## config.mk

```make
export PLATFORM = asap7
export DESIGN_NAME = glitcbus_clkgen_multi
export DESIGN_NICKNAME = d
export VERILOG_FILES = /design/src/rtl/glitcbus_pkg.sv /design/src/rtl/glitcbus_dcm_reset_seq.sv /design/src/rtl/glitcbus_clkgen_multi.sv
export SDC_FILE = /design/constraint.sdc
export NUM_CORES = 1
export LEC_CHECK = 0
export BUFFER_PORTS_ARGS = -buffer_cell BUFx2_ASAP7_75t_R
export CAP_MARGIN = 5
export CORE_ASPECT_RATIO = 0.6
export CORE_UTILIZATION = 66
export CORNER = BC
export DETAILED_ROUTE_END_ITERATION = 10
export GPL_ROUTABILITY_DRIVEN = 0
export PLACE_DENSITY = 0.87
export SLEW_MARGIN = 20
export SYNTH_ARGS = -nofsm -noshare
export SYNTH_HDL_FRONTEND = slang
export SYNTH_SLANG_ARGS = --single-unit
```

## constraint.sdc

```tcl
# times in ps, capacitances in fF
create_clock -name clk_i -period 860 [get_ports clk_i]
set_clock_uncertainty 10 [all_clocks]
set_input_delay 129 -clock clk_i [delete_from_list [all_inputs] [get_ports clk_i]]
set_output_delay 129 -clock clk_i [all_outputs]
set_load 2 [all_outputs]
```

## src/rtl/glitcbus_pkg.sv

```systemverilog
// Shared types and helpers for the GLITC bus clock generator.
package glitcbus_pkg;

    typedef enum logic [1:0] {
        SEQ_RST    = 2'd0,
        SEQ_WAIT   = 2'd1,
        SEQ_LOCKED = 2'd2
    } seq_state_e;

    localparam int unsigned MIN_DIV = 2;

    // Periods below MIN_DIV cannot form a high and a low phase.
    function automatic int unsigned clamp_div(input int unsigned p);
        return (p < MIN_DIV) ? MIN_DIV : p;
    endfunction

endpackage

```

## src/rtl/glitcbus_dcm_reset_seq.sv

```systemverilog
// DCM/PLL reset sequencer: lock synchroniser, reset/wait/locked FSM, saturating retry count.
module glitcbus_dcm_reset_seq
    import glitcbus_pkg::*;
#(
    parameter int unsigned RESET_CYCLES = 16,
    parameter int unsigned LOCK_TIMEOUT = 1024
) (
    input  logic       clk_i,
    input  logic       rst_i,
    input  logic       dcm_locked_i,
    output logic       dcm_rst_o,
    output logic       locked_o,
    output logic [7:0] retries_o
);

    localparam int unsigned CNT_MAX = (LOCK_TIMEOUT > RESET_CYCLES) ? LOCK_TIMEOUT : RESET_CYCLES;
    localparam int unsigned CNT_W   = $clog2(CNT_MAX + 1);
    localparam logic [CNT_W-1:0] RST_LAST  = CNT_W'(RESET_CYCLES - 1);
    localparam logic [CNT_W-1:0] WAIT_LAST = CNT_W'(LOCK_TIMEOUT - 1);

    logic             sync1_q, sync2_q;
    seq_state_e       state_q;
    logic [CNT_W-1:0] cnt_q;
    logic             dcm_rst_q, locked_q;
    logic [7:0]       retries_q, retries_inc_c;

    assign retries_inc_c = (retries_q == 8'hFF) ? retries_q : retries_q + 8'd1;

    always_ff @(posedge clk_i or posedge rst_i) begin
        if (rst_i) begin
            sync1_q   <= 1'b0;
            sync2_q   <= 1'b0;
            state_q   <= SEQ_RST;
            cnt_q     <= '0;
            dcm_rst_q <= 1'b1;
            locked_q  <= 1'b0;
            retries_q <= '0;
        end else begin
            sync1_q <= dcm_locked_i;
            sync2_q <= sync1_q;
            case (state_q)
                SEQ_RST: begin
                    if (cnt_q == RST_LAST) begin
                        state_q   <= SEQ_WAIT;
                        cnt_q     <= '0;
                        dcm_rst_q <= 1'b0;
                    end else begin
                        cnt_q <= cnt_q + CNT_W'(1);
                    end
                end
                SEQ_WAIT: begin
                    if (sync2_q) begin
                        state_q  <= SEQ_LOCKED;
                        locked_q <= 1'b1;
                    end else if (cnt_q == WAIT_LAST) begin
                        state_q   <= SEQ_RST;
                        cnt_q     <= '0;
                        dcm_rst_q <= 1'b1;
                        retries_q <= retries_inc_c;
                    end else begin
                        cnt_q <= cnt_q + CNT_W'(1);
                    end
                end
                SEQ_LOCKED: begin
                    if (!sync2_q) begin
                        state_q   <= SEQ_RST;
                        cnt_q     <= '0;
                        dcm_rst_q <= 1'b1;
                        locked_q  <= 1'b0;
                        retries_q <= retries_inc_c;
                    end
                end
                default: begin
                    state_q   <= SEQ_RST;
                    cnt_q     <= '0;
                    dcm_rst_q <= 1'b1;
                    locked_q  <= 1'b0;
                end
            endcase
        end
    end

    assign dcm_rst_o = dcm_rst_q;
    assign locked_o  = locked_q;
    assign retries_o = retries_q;

endmodule

```

## src/rtl/glitcbus_clkgen_multi.sv

```systemverilog
// GLITC bus clock generator: programmable period divider, per-channel phase and
// glitch-free enable, shadowed reconfiguration, and the DCM reset sequencer.
module glitcbus_clkgen_multi
    import glitcbus_pkg::*;
#(
    parameter int unsigned NUM_OUT      = 4,
    parameter int unsigned DIV_WIDTH    = 4,
    parameter int unsigned DEFAULT_DIV  = 2,
    parameter int unsigned RESET_CYCLES = 16,
    parameter int unsigned LOCK_TIMEOUT = 1024
) (
    input  logic                           clk_i,
    input  logic                           rst_i,
    input  logic [DIV_WIDTH-1:0]           div_i,
    input  logic [NUM_OUT*DIV_WIDTH-1:0]   phase_i,
    input  logic                           load_i,
    input  logic [NUM_OUT-1:0]             en_i,
    input  logic                           dcm_locked_i,
    output logic                           ce_o,
    output logic [NUM_OUT-1:0]             GCLK,
    output logic                           cfg_pending_o,
    output logic                           dcm_rst_o,
    output logic                           locked_o,
    output logic [7:0]                     retries_o
);

    localparam logic [DIV_WIDTH-1:0] RST_DIV = DIV_WIDTH'(clamp_div(DEFAULT_DIV));

    logic [DIV_WIDTH-1:0]                cnt_q, cnt_d;
    logic [DIV_WIDTH-1:0]                p_act_q, p_act_d, div_sh_q, p_new_c, half_c;
    logic [NUM_OUT-1:0][DIV_WIDTH-1:0]   ph_act_q, ph_act_d, ph_sh_q, ph_apply_c;
    logic                                pending_q, pending_d;
    logic                                ce_q;
    logic [NUM_OUT-1:0]                  gclk_q, gclk_d, en_act_q, en_d;
    logic                                boundary_c, apply_c;

    assign p_new_c    = DIV_WIDTH'(clamp_div(32'(div_sh_q)));
    assign half_c     = p_act_q >> 1;
    assign boundary_c = (cnt_q == p_act_q - DIV_WIDTH'(1));
    assign apply_c    = pending_q && boundary_c;

    // Per-channel phase-relative count, enable sampling and output decision.
    for (genvar i = 0; i < NUM_OUT; i++) begin : g_chan
        logic [DIV_WIDTH-1:0] ph_sh_c, rel_c;
        assign ph_sh_c       = ph_sh_q[i];
        assign ph_apply_c[i] = (ph_sh_c > p_new_c - DIV_WIDTH'(1)) ? p_new_c - DIV_WIDTH'(1) : ph_sh_c;
        assign rel_c         = (cnt_q >= ph_act_q[i]) ? cnt_q - ph_act_q[i]
                                                      : cnt_q + p_act_q - ph_act_q[i];
        assign en_d[i]       = (rel_c == '0) ? en_i[i] : en_act_q[i];
        assign gclk_d[i]     = en_d[i] && (rel_c < half_c);
    end

    always_comb begin
        cnt_d     = boundary_c ? '0 : cnt_q + DIV_WIDTH'(1);
        p_act_d   = apply_c ? p_new_c : p_act_q;
        ph_act_d  = apply_c ? ph_apply_c : ph_act_q;
        // A load in the apply cycle wins over the clear and waits for the next boundary.
        pending_d = load_i | (pending_q & ~apply_c);
    end

    always_ff @(posedge clk_i or posedge rst_i) begin
        if (rst_i) begin
            cnt_q     <= '0;
            ce_q      <= 1'b0;
            gclk_q    <= '0;
            en_act_q  <= '0;
            p_act_q   <= RST_DIV;
            ph_act_q  <= '0;
            div_sh_q  <= DIV_WIDTH'(DEFAULT_DIV);
            ph_sh_q   <= '0;
            pending_q <= 1'b0;
        end else begin
            cnt_q     <= cnt_d;
            ce_q      <= (cnt_q == '0);
            gclk_q    <= gclk_d;
            en_act_q  <= en_d;
            p_act_q   <= p_act_d;
            ph_act_q  <= ph_act_d;
            pending_q <= pending_d;
            if (load_i) begin
                div_sh_q <= div_i;
                ph_sh_q  <= phase_i;
            end
        end
    end

    assign ce_o          = ce_q;
    assign GCLK          = gclk_q;
    assign cfg_pending_o = pending_q;

    glitcbus_dcm_reset_seq #(
        .RESET_CYCLES (RESET_CYCLES),
        .LOCK_TIMEOUT (LOCK_TIMEOUT)
    ) u_seq (
        .clk_i        (clk_i),
        .rst_i        (rst_i),
        .dcm_locked_i (dcm_locked_i),
        .dcm_rst_o    (dcm_rst_o),
        .locked_o     (locked_o),
        .retries_o    (retries_o)
    );

endmodule
```

; ---- Yosys cells after proc, flatten, opt, wreduce, memory -nomap -nowiden
; Index checks and enable logic that the tools add are counted.
[word_totals]
inputBits = 28
rom_bits = 0
ramBits = 0
output_inout_bits = 16
elab_cells = 119
regBits = 79
latch_bits = 0
mem_count = 0
[classes]
order_cmp = 13
muxes = 37
n_addsub = 14
bitwise = 4
mul = 0
n_shift = 0
eq_ne = 12
n_div = 0
reduce_logical = 17
[op_table]
columns = cell, count
row1 = 11-bit two-way mux, 4
row2 = 4-bit two-way mux, 10
row3 = 11-bit case mux with 3 select lines, 1
row4 = 8-bit two-way mux, 4
row5 = 4-bit subtractor, 8
row6 = 4-bit zero test, 5
row7 = 4-bit >= comparator, 4
row8 = 4-bit > comparator, 4
row9 = 4-bit by 3-bit < comparator with 1-bit output, 4
row10 = 8-bit case mux with 2 select lines, 1
row11 = 11-bit by 1-bit adder with 11-bit output (second input constant), 1
row12 = 11-bit by 10-bit equality test with 1-bit output (second input constant), 1
row13 = 11-bit by 4-bit equality test with 1-bit output (second input constant), 1
row14 = 1-bit two-way mux, 10
row15 = 8-bit by 1-bit adder with 8-bit output (second input constant), 1
row16 = 8-bit equality test (second input constant), 1
row17 = 2-bit two-way mux, 4
row18 = 4-bit AND reduction, 2
row19 = 4-bit by 1-bit subtractor with 4-bit output (second input constant), 2
row20 = 2-bit by 1-bit inequality test with 1-bit output (second input constant), 3
row21 = 1-bit case mux with 3 select lines, 2
row22 = 2-bit case mux with 3 select lines, 1
row23 = 3-bit AND reduction, 2
row24 = 1-bit logical AND, 5
row25 = other kinds (14), 16

; ---- Logic depth before layout (Yosys ltp)
; Gate-level depths: netlist of run 1.
[depth]
depth_word = 6
depth_mapped = 13
mapped_depth_nobuf = 12

; ---- Modules after synthesis
; A second synthesis of run 1 with hierarchy kept.
[unflattened]
hier_cells = 602
hier_area_um2 = 83.733
[by_module_without_submodules]
columns = module, area_each_um2, n_inst, seq_area_each_um2, cells_each
row1 = glitcbus_clkgen_multi, 64.939, 1, 20.470, 480
row2 = glitcbus_dcm_reset_seq, 18.794, 1, 9.477, 122

; ---- Worst setup path after synthesis of run 1
; Ideal clock, no wire load.
[synth_timing]
path_kind = reg2reg
startpoint = register cnt_q[0]
endpoint = register gclk_q[1], in the netlist GCLK[1]
arrival_time_ps = 328.0
period_less_slack_ps = 352.8
setup_time_ps = 14.8
slack_ps = 507.2
required_ps = 835.2
stages_incl_launch_ff = 14
path_buffers = 1
path_cell_list = DFFASRHQNx1 -> BUFx2 -> OR2x2 -> FAx1 -> INVx1 -> FAx1 -> INVx1 -> FAx1 -> XNOR2x2 -> XNOR2x2 -> OA211x2 -> NOR2x1 -> AND3x1 -> OA211x2
[synth_via]
elab_chain_cells = 6
elab_cells_between_ends = 9
cone_classes = 3 x add/sub / 2 x order compare / 2 x mux / 2 x reduce/logical
[synth_lines]
columns = element, line
row1 = start: declaration, glitcbus_clkgen_multi.sv:29  ; logic [DIV_WIDTH-1:0] cnt_q, cnt_d;
row2 = start signal: assignment, glitcbus_clkgen_multi.sv:73  ; cnt_q <= cnt_d;
row3 = 4-bit adder, glitcbus_clkgen_multi.sv:48  ; : cnt_q + p_act_q - ph_act_q[i];
row4 = 4-bit subtractor, glitcbus_clkgen_multi.sv:48
row5 = 4-bit two-way mux *, glitcbus_clkgen_multi.sv:47  ; assign rel_c = (cnt_q >= ph_act_q[i]) ? cnt_q - ph_act_q[i]
row6 = branches (longest 2 deep; another with 4-bit by 3-bit < comparator with 1-bit output), --
row7 = 1-bit logical AND *, glitcbus_clkgen_multi.sv:50  ; assign gclk_d[i] = en_d[i] && (rel_c < half_c);
row8 = net gclk_d[1], glitcbus_clkgen_multi.sv:34  ; logic [NUM_OUT-1:0] gclk_q, gclk_d, en_act_q, en_d;
row9 = end signal: assignment, glitcbus_clkgen_multi.sv:75  ; gclk_q <= gclk_d;
row10 = end: declaration, glitcbus_clkgen_multi.sv:34
; Mark *: on every way through the listed nets, which the timed path passes.
; A chain may end at the register's enable or synchronous reset.

; ---- Worst setup path after layout of run 1
; Same ends and word-level chain as after synthesis.

==> results.md, run 1 <==
* Port Buffers at 43
* M3 WL at around 700 µm
* DP Area at 87.03 µm²
* Fraction of layout cells with a size suffix above 1 at 0.3415
* Final std cells w/o fill at between 700 and 800
* Synth-to-layout area growth at 10.71%
* Worst-Margin Slew at approximately 220 ps
* Initial Util at 0.6757
* Vias in the first global route at 5148
* Fin worst setup slack at ~370 ps
* Number of hold buffers added after cts at 0
* Die area at about 170 µm²
* Final Max Tran Viols at 0
* Global-route wire length before repair at roughly 2400 µm
* Part of the cycle the worst path needs at 0.5661
* GRT Overall Usage at 0.1086
* Fin util at 0.7481
* Netlist Area Pre-Place at 80.32 µm²
* Sequential Power Share at 0.207
* Final Instance Area at 88.92 µm²
* Reg clk slew, reported paths at approximately 20 ps
* Power Internal at 0.0007134 W
* Yosys Warn Count at 1
* Setup crit end kind: flop
* Slew Limit Headroom at 0.2973
* Htree depth at 3
* Die width at 16.24 µm
* Sequential area share after synthesis at 0.3728
* Post-CTS sizing at 0
* MaxCap Viol Count at 0
* Status: finished, final reports clean
* IO Pins at 44
* Seq cells post-synth at 79
* Unrepaired setup endpoints after global routing: false
* Hold/Removal Path Class: reg -> reg
* TritonCTS clock tree: built
* Hold Vio Cnt, Final at 0
* Pre-CTS setup slack at about 380 ps
* M2 WL at approximately 550 µm
* Syn_area_per_cell at between 0.1 and 0.15 µm²
* Total gr overflow at 0
* Largest net degree at the start of global routing at between 60 and 70
* Startpoint Class: flop
* Comb pwr share at 0.721
* Placed insts at ~740
* Final HPWL DP at roughly 1100 µm
* Max Clock Freq at 2054 MHz
* Cts bufs inserted at 9
* Clock Latency Late Sink at 49 ps
* Arr. time, crit path at 512 ps
* WHS Path Cells at 1
* Post-Route Setup TNS at 0 ps
* First-pass DRT Iterations at 4
* Worst Path Required at around 890 ps
* CTS Sinks at 79
* Routed WL at 1474 µm
* DR vias/cell at around 7.4
* N_diodes at 0
* Leak Pwr at between 40 and 50 nW
* Sw frac at 0.4371
* Iteration-0 DRC Markers at between 100 and 150
* P per Cell Area at 14250 nW/µm²
* Most frequent cells in the layout: DFFASRHQNx1 (79), TIEHIx1 (79), INVx1 (75), NAND2x1 (49), BUFx2 (44)
* P_sw at 0.0005540 W
* Core footprint at 118.9 µm²
* Remaining routing DRC violations at 0
* ANT nets after route at 0
* CP Max Fanout at 11
* Flop-to-flop setup slack at roughly 370 ps
* DR vias at 5579
* Mapped Cells at 577
* Minimum clock period at ~490 ps
* Fill cells at roughly 600
* Distinct cell type count after synthesis at 37
* Clock power share at 0.072
* Setup-failing EPs final at 0
* WL/cell at approximately 2.0 µm
* Clock Tree Root: BUFx4
* Nets@finish at 728
* Worst reg2reg path depth at 11
* M4 wire len at 213 µm
* Critical path type: reg -> reg
* Post-CTS setup buffer count at 0
* Max clock buf depth at 2
* Die Span Y at between 10 and 15 µm
* Rows at 31
* Worst vdd ir at 5397 µV
[state kept, by name (all words and copies together), names as in the netlist, 2 cells and up]
register         cells
GCLK                 4
cnt_q                4
div_sh_q             4
en_act_q             4
g_chan.ph_sh_c      16
p_act_q              4
ph_act_q            16
u_seq.cnt_q         11
u_seq.retries_o      8
u_seq.state_q        2
[critical path, cell delays in order (launching register included)]
cell and delay [ps]:
DFFASRHQNx1 74, OR2x2 31, FAx1 149, MAJx2 52, INVx1 10, FAx1 15, XNOR2x2 26, XNOR2x2 24
OA211x2 25, NOR2x1 12, AND3x1 22, OA211x2 20
[routing by layer]
metal / GRT usage / up-vias / share of wire
M4: 0.03027 / 29 / 0.14
M1: - / 2049 / -
M5: 0.01894 / 0 / 0.018
M7: 0 / - / 0
M6: 0 / 0 / 0
M2: 0.2835 / 3053 / 0.38
M3: 0.2007 / 448 / 0.46
[synthesized netlist by cell type]
cell | number | share of area
OA211x2 | 27 | 0.039
OAI21x1 | 16 | 0.023
DFFASRHQNx1 | 79 | 0.37
FAx1 | 14 | 0.036
AND2x2 | 21 | 0.023
NOR3x1 | 4 | 0.0080
NOR2x1 | 20 | 0.022
AND5x1 | 1 | 0.0015
BUFx3 | 1 | 0.0011
INVx2 | 1 | 0.00073
NAND3x1 | 2 | 0.0040
AND3x1 | 21 | 0.023
AOI211x1 | 3 | 0.0065
BUFx2 | 24 | 0.022
MAJx2 | 13 | 0.021
OR5x1 | 1 | 0.0015
AO31x2 | 4 | 0.012
AND4x1 | 4 | 0.0051
OA31x2 | 8 | 0.022
XNOR2x2 | 29 | 0.058
TIEHIx1 | 1 | 0.00054
OR2x2 | 24 | 0.026
AO21x1 | 37 | 0.040
XOR2x2 | 7 | 0.014
INVx1 | 76 | 0.041
AO32x1 | 5 | 0.0073
OR4x1 | 11 | 0.014
AOI22x1 | 2 | 0.0036
AOI21x1 | 10 | 0.015
XNOR2x1 | 2 | 0.0044
OA21x2 | 37 | 0.047
OA22x2 | 1 | 0.0018
OAI22x1 | 2 | 0.0036
AO22x1 | 3 | 0.0049
NAND2x1 | 49 | 0.053
AO211x2 | 2 | 0.0058
OR3x1 | 15 | 0.016
[worst paths after layout]
kind                                          from                 endpoint
setup / recovery                cnt_q[0]$_DFF_PP0_        GCLK[1]$_DFF_PP0_
hold / removal             u_seq.sync1_q$_DFF_PP0_  u_seq.sync2_q$_DFF_PP0_
setup reg to reg                cnt_q[0]$_DFF_PP0_        GCLK[1]$_DFF_PP0_
hold reg to reg            u_seq.sync1_q$_DFF_PP0_  u_seq.sync2_q$_DFF_PP0_
max in group asynchronous                    rst_i  div_sh_q[1]$_DFFE_PP1P_
min in group asynchronous                    rst_i  u_seq.sync1_q$_DFF_PP0_
[stage by stage]
step / power (W) / hold slack, ps
finish: 0.001267 / 22.01
global route: 0.001307 / 22.81
CTS: 0.001261 / 22.07
detailed placement: 0.001172 / 21.91
global placement: 0.001154 / 21.26
floorplan: 0.001100 / 20.83
[kinds of logic after synthesis]
logic type	count (synthesis)	synth area share
AND/OR/NAND/NOR	173	0.1973
XOR/XNOR	38	0.07624
buffers and inverters	102	0.06498
AO/OA/AOI/OAI	157	0.2313
adder cells (fa/ha/maj)	27	0.05682
other	1	0.0005446
flip-flops	79	0.3728
[power by group through the flow]
stage	sequential [W]	combinational, W	clock [W]
after global routing	0.000266	0.000945	0.0000956
after global placement	0.000264	0.000890	0
after floorplan	0.000236	0.000863	0
final	0.000263	0.000914	0.0000910
after CTS	0.000262	0.000908	0.0000915
after detailed placement	0.000266	0.000906	0
[cell type report]
cell class	instances	area [µm²]	share of cell area
tie	79	3.455	0.03886
timing repair buffer	45	3.310	0.03722
sequential	79	29.95	0.3368
multi-input combinational	395	45.11	0.5073
clock inverter	5	0.6707	0.007542
clock buffer	11	1.225	0.01377
tap	62	1.808	0.02033
inverter	77	3.397	0.03820
Power figures use the tool's default switching activity.
==> inputs of run 2 (changes only) <==
- ABC_AREA: unset -> 1
- CORE_UTILIZATION: 66 -> 62
- PLACE_DENSITY: 0.87 -> 0.82
- clock period: 860 -> 500 ps (I/O delays scaled with it)
==> run 2 against run 1 <==
Effect of this change: synthesized area rose by 14%; clock-buffer cell count is 2 lower; critical endpoint is now GCLK[2]$_DFF_PP0_; sequential share of layout area decreased by 3.9 points; via count is 13% higher; routed wire length rose by 16%; non-clock buffer count rose by 1; hold slack got worse by 10 ps; first-iteration DRC count shrank 0.74%.
==> results.md, run 2 <==
* Status: finished, final reports clean
* Setup-failing EPs final at 0
* TritonCTS clock tree: built
* Yosys Warn Count at 1
* Largest net degree at the start of global routing at between 50 and 60
* Final Max Tran Viols at 0
* MaxCap Viol Count at 0
* Most common cell in the netlist: INVx1
* Slew Limit Headroom at 0.3631
* Post-CTS setup buffer count at 0
* Netlist Area Pre-Place at slightly above 90 µm²
* Synth-to-layout area growth at 9.544%
* DP Area at 98.15 µm²
* Seq cells post-synth at approximately 80
* Port Buffers at 43
* Area leader, netlist: DFFASRHQNx1
* Setup crit end kind: flop
* CTS Sinks at just under 80
* Sequential area share after synthesis at 0.3267
* Arr. time, crit path at 405 ps
* Minimum clock period at 378.4 ps
* Slowest Stage Delay on Critical Path at about 83 ps
* Clock Tree Root: BUFx4
* Max stage delay cell, worst path: FAx1
* Most frequent cells in the layout: INVx1 (129), NOR2x1 (93), NAND2x1 (87), DFFASRHQNx1 (79), TIEHIx1 (79)
* Synth Flop Type: DFFASRHQNx1
* Pre-CTS setup slack at 127.5 ps
* Remaining routing DRC violations at 0
* Vias in the first global route at just under 6000
* Routed WL at roughly 1700 µm
* M4 wire len at between 200 and 250 µm
* Unrepaired setup endpoints after global routing: false
* Max Clock Freq at ~2600 MHz
* Most common cell after layout, fill and taps aside: INVx1
* Critical path type: reg -> reg
* First-pass DRT Iterations at 3
* Most frequent CP cell: FAx1
* Mapped Cells at 720
* Distinct cell type count after synthesis at 41
* Hold endpoint: u_seq.sync1_q$_DFF_PP0_
* Number of hold buffers added after cts at 0
* Iteration-0 DRC Markers at approximately 140
* Synth area leaders: DFFASRHQNx1 (33%), NOR2x1 (8.9%), OAI21x1 (8.7%)
* M2 WL at between 600 and 700 µm
* CP startpoint: p_act_q[0]$_DFFE_PP0P_
* Syn_area_per_cell at ~0.13 µm²
* Fin worst setup slack at ~120 ps
* WL/cell at around 1.9 µm
* R2R Path End: GCLK[2]$_DFF_PP0_
* CP Max Fanout at 5
* WHS Path Cells at 1
* Startpoint Class: flop
* Final HPWL DP at between 1000 and 1500 µm
* Nets@finish at 879
* Hold Crit Start: dcm_locked_i
* DR vias at 6322
* R2r startpoint: p_act_q[0]$_DFFE_PP0P_
* Worst Path Required at between 500 and 600 ps
* N_diodes at 0
* Final Instance Area at roughly 100 µm²
* M3 WL at between 700 and 800 µm
* Fin util at 0.6985
* Rows at 34
* Core footprint at roughly 140 µm²
* Max clock buf depth at 2
* Cts bufs inserted at 9
* Hold/Removal Path Class: in -> reg
* IO Pins at 44
* Worst reg2reg path depth at 11
* Part of the cycle the worst path needs at 0.7569
* GRT Overall Usage at 0.1052
* Die area at about 200 µm²
* Commonest cells post-synth: INVx1 (130), NOR2x1 (93), NAND2x1 (87)
* Flop-to-flop setup slack at between 100 and 150 ps
* Fraction of layout cells with a size suffix above 1 at 0.1853
* Die width at 17.70 µm
* Post-Route Setup TNS at 0 ps
* Die Span Y at between 10 and 15 µm
* Clock Latency Late Sink at just over 50 ps
* ANT nets after route at 0
* Synth async-reset ratio at 1.000
* Reg clk slew, reported paths at around 23 ps
* CP Cell Sequence: OR2x2 > FAx1 > INVx1 > FAx1 > INVx1 > FAx1 > NAND2x1 > NAND2x1 > NOR3x1 > NAND3x1 > AOI21x1
* Post-CTS sizing at 0
* Total gr overflow at 0
* Yosys top cell area share at 0.3267
* Global-route wire length before repair at between 2000 and 3000 µm
* Htree depth at 3
* DR vias/cell at between 6 and 7
* Initial Util at 0.6376
* Worst-Margin Slew at just over 200 ps
* Hold Vio Cnt, Final at 0
-- run 2: cell count changes in the layout (fill, tap and decap cells not counted), sizes merged, moves of 10 or more --
cell,before,now
OAI21,16,68
NAND2,49,88
XOR2,7,25
OA21,37,6
MAJ,13,3
INV,81,139
OR2,24,1
OR4,11,0
AND3,21,11
OR3,15,0
XNOR2,31,11
OA211,27,1
NOR2,20,98
AOI21,10,64
-- run 2: cells by family after synthesis --
| kind of cell | Yosys count | share of synthesized area |
|---|---|---|
| xor gates and xnor gates | 36 | 0.06331 |
| DFF | 79 | 0.3267 |
| other | 1 | 0.0004772 |
| buffers and inverters | 153 | 0.09098 |
| and+or+nand+nor | 243 | 0.2483 |
| AOI/OAI and AO/OA | 191 | 0.2348 |
| adders and majority gates | 17 | 0.03547 |
-- run 2: per-layer routing --
| layer | GRT usage | part of all wire | vias up |
|---|---|---|---|
| M1 | - | - | 2372 |
| M6 | 0 | 0 | 0 |
| M4 | 0.02641 | 0.12 | 28 |
| M7 | 0 | 0 | - |
| M2 | 0.2804 | 0.40 | 3527 |
| M3 | 0.1929 | 0.46 | 395 |
| M5 | 0.01742 | 0.013 | 0 |
-- run 2: cell type report --
| type | instances | area, µm² |
|---|---|---|
| clock buffer | 9 | 0.9185 |
| clock inverter | 7 | 1.341 |
| fill | 737 | 43.35 |
| inverter | 135 | 6.036 |
| multi-input combinational | 487 | 53.33 |
| sequential | 79 | 29.95 |
| tap | 68 | 1.983 |
| tie | 79 | 3.455 |
| timing repair buffer | 46 | 3.397 |
-- run 2: worst max-delay path, delay by kind of cell (launching register included) --
| kind | cells | cell delay (ps) |
|---|---|---|
| flip-flops | 1 | 59 |
| buffers and inverters | 2 | 53 |
| AO/OA/AOI/OAI | 1 | 10 |
| adder cells (fa/ha/maj) | 3 | 140 |
| AND/OR/NAND/NOR | 5 | 92 |
-- run 2: worst max-delay path by stage --
stage / to / slack, ps / cells past startpoint
finish: GCLK[2]$_DFF_PP0_ / 122 / 11
global route: GCLK[2]$_DFF_PP0_ / 107 / 11
CTS: GCLK[2]$_DFF_PP0_ / 123 / 11
detailed placement: GCLK[2]$_DFF_PP0_ / 128 / 11
global placement: GCLK[2]$_DFF_PP0_ / 138 / 11
floorplan: GCLK[2]$_DFF_PP0_ / 89 / 14
-- run 2: stage by stage --
| stage | hold slack, ps | cells |
|---|---|---|
| floorplan | 20.83 | 798 |
| global placement | 20.86 | 894 |
| detailed placement | 21.56 | 894 |
| CTS | 10.54 | 910 |
| global route | 8.637 | 910 |
| finish | 11.63 | 910 |
Power of run 2 is not shown: default switching activity piles up to over one toggle a cycle in this logic, so the estimate is an artifact.
==> inputs of run 3 (changes only) <==
- CORE_UTILIZATION: 62 -> 56
- PLACE_DENSITY: 0.82 -> 0.78
- clock period: 500 -> 340 ps (I/O delays scaled with it)
==> run 3 against run 2 <==
Effect of this change: utilization down 5.3 points; non-clock buffer count up 33; first-iteration DRC count down 20%; critical path depth up 2; via count up 1.5%; routed wire length up 0.41%; final cell count up 4.1%; die area up 9.1%; sequential share of layout area down 0.86 points; flip-flop and latch count unchanged; setup slack worse by 110 ps; critical path type unchanged.
==> results.md, run 3 (synthesis results as in run 2) <==
* Initial Util at 0.5726
* Hold Vio Cnt, Final at 0
* CTS Sinks at ~80
* Final Max Tran Viols at 0
* Clock Tree Root: BUFx4
* Port Buffers at 43
* DP Area at 99.49 µm²
* CP Cell Sequence: OR2x2 > FAx1 > BUFx8 > INVx2 > MAJx2 > FAx1 > INVx1 > NAND2x1 > NAND2x1 > NOR2x1 > NOR2x1 > OAI21x1 > AOI21x1
* Fill cells at between 800 and 900
* Final HPWL DP at between 1000 and 1500 µm
* Worst-Margin Slew at 131.6 ps
* Die Span Y at 11.91 µm
* Routed WL at 1724 µm
* Vias in the first global route at just under 6000
* Setup-failing EPs final at 0
* Remaining routing DRC violations at 0
* Arr. time, crit path at about 360 ps
* Most frequent cells in the layout: INVx1 (126), NOR2x1 (93), NAND2x1 (87), DFFASRHQNx1 (79), TIEHIx1 (79)
* Slowest Stage Delay on Critical Path at just under 50 ps
* Core footprint at 160.1 µm²
* Total gr overflow at 0
* Post-Route Setup TNS at 0 ps
* MaxCap Viol Count at 0
* DR vias at 6414
* Most common cell after layout, fill and taps aside: INVx1
* Status: finished, final reports clean
* Reg clk slew, reported paths at around 21 ps
* M3 WL at roughly 770 µm
* Final Instance Area at around 100 µm²
* Cts bufs inserted at 9
* Clock Latency Late Sink at 51 ps
* Nets@finish at a little over 900
* Hold/Removal Path Class: in -> reg
* Max stage delay cell, worst path: FAx1
* M2 WL at 708 µm
* Worst Path Required at roughly 370 ps
* Die width at roughly 19 µm
* Htree depth at 3
* Slew Limit Headroom at 0.5886
* Max clock buf depth at 2
* Startpoint Class: flop
* Bufs and invs on worst path at 3
* Critical path type: reg -> reg
* WL/cell at 1.820 µm
* TritonCTS clock tree: built
* IO Pins at between 40 and 50
* DR vias/cell at approximately 6.8
* Minimum clock period at 329.7 ps
* GRT Overall Usage at 0.1010
* Iteration-0 DRC Markers at 108
* Synth-to-layout area growth at 12.79%
* Top Family by Delay on Critical Path: adder cells
* Worst hold margin at approximately 2.3 ps
* CP Max Fanout at 4
* ANT nets after route at 0
* Setup crit end kind: flop
* First-pass DRT Iterations at 4
* Part of the cycle the worst path needs at 0.9696
* Global-route wire length before repair at about 2900 µm
* Die area at around 220 µm²
* Max Clock Freq at just over 3000 MHz
* M4 wire len at ~220 µm
* Rows at 36
* Largest net degree at the start of global routing at 42
* N_diodes at 0
* Fraction of layout cells with a size suffix above 1 at 0.2194
## run 3: cell count changes in the layout (fill, tap and decap cells not counted)
cell	before	now
INVx3	2	1
BUFx8	0	2
BUFx2	43	62
BUFx3	3	16
INVx1	129	126
INVx5	1	2
INVx2	4	7
INVx4	3	2
## run 3: metrics by stage
stage          instances  utilization  setup slack [ps]
5_1_grt              947       0.6458          -0.03078
6_report             947       0.6458             10.32
4_1_cts              943       0.6436             6.208
2_1_floorplan        798            -            -53.13
3_3_place_gp         911       0.6215             16.76
3_5_place_dp         911       0.6215             11.37
## run 3: final timing paths
path	startpoint	endpoint	slack [ps]	depth (start not counted)
min in group asynchronous	rst_i	g_chan[1].ph_sh_c[1]$_DFFE_PP0P_	16	2
min reg2reg	u_seq.sync1_q$_DFF_PP0_	u_seq.sync2_q$_DFF_PP0_	21	1
max in group asynchronous	rst_i	ph_act_q[13]$_DFFE_PP0P_	224	3
min	phase_i[1]	g_chan[0].ph_sh_c[1]$_DFFE_PP0P_	2	2
max reg2reg	cnt_q[0]$_DFF_PP0_	GCLK[0]$_DFF_PP0_	10	13
max	cnt_q[0]$_DFF_PP0_	GCLK[0]$_DFF_PP0_	10	13
## run 3: timing repair
| item | in CTS | in global routing |
|---|---|---|
| setup endpoints to repair | 0 | 3 |
| setup buffers | 0 | 1 |
| hold endpoints to repair | 15 | 3 |
| hold buffers | 16 | 3 |
| resized for setup | 0 | 2 |
## run 3: worst reg2reg max path, stage by stage, from the launching register on
cell and delay, ps:
DFFASRHQNx1 45, OR2x2 22, FAx1 50, BUFx8 31
INVx2 9, MAJx2 20, FAx1 43, INVx1 15
NAND2x1 12, NAND2x1 15, NOR2x1 11, NOR2x1 13
OAI21x1 11, AOI21x1 10
## run 3: area by class of cell
class	instances	area, µm²	share of cell area
inverter	135	6.080	0.05881
timing repair buffer	79	6.094	0.05895
clock inverter	6	1.283	0.01241
tap	72	2.100	0.02031
multi-input combinational	487	53.33	0.5159
clock buffer	10	1.094	0.01058
tie	79	3.455	0.03342
sequential	79	29.95	0.2897
## run 3: metal layers
layer | global-route usage | part of all wire
M2 | 0.2681 | 0.41
M3 | 0.1826 | 0.45
M4 | 0.02687 | 0.12
M5 | 0.01722 | 0.019
M6 | 0 | 0
M7 | 0 | 0
Power of run 3 is left out for the same reason.
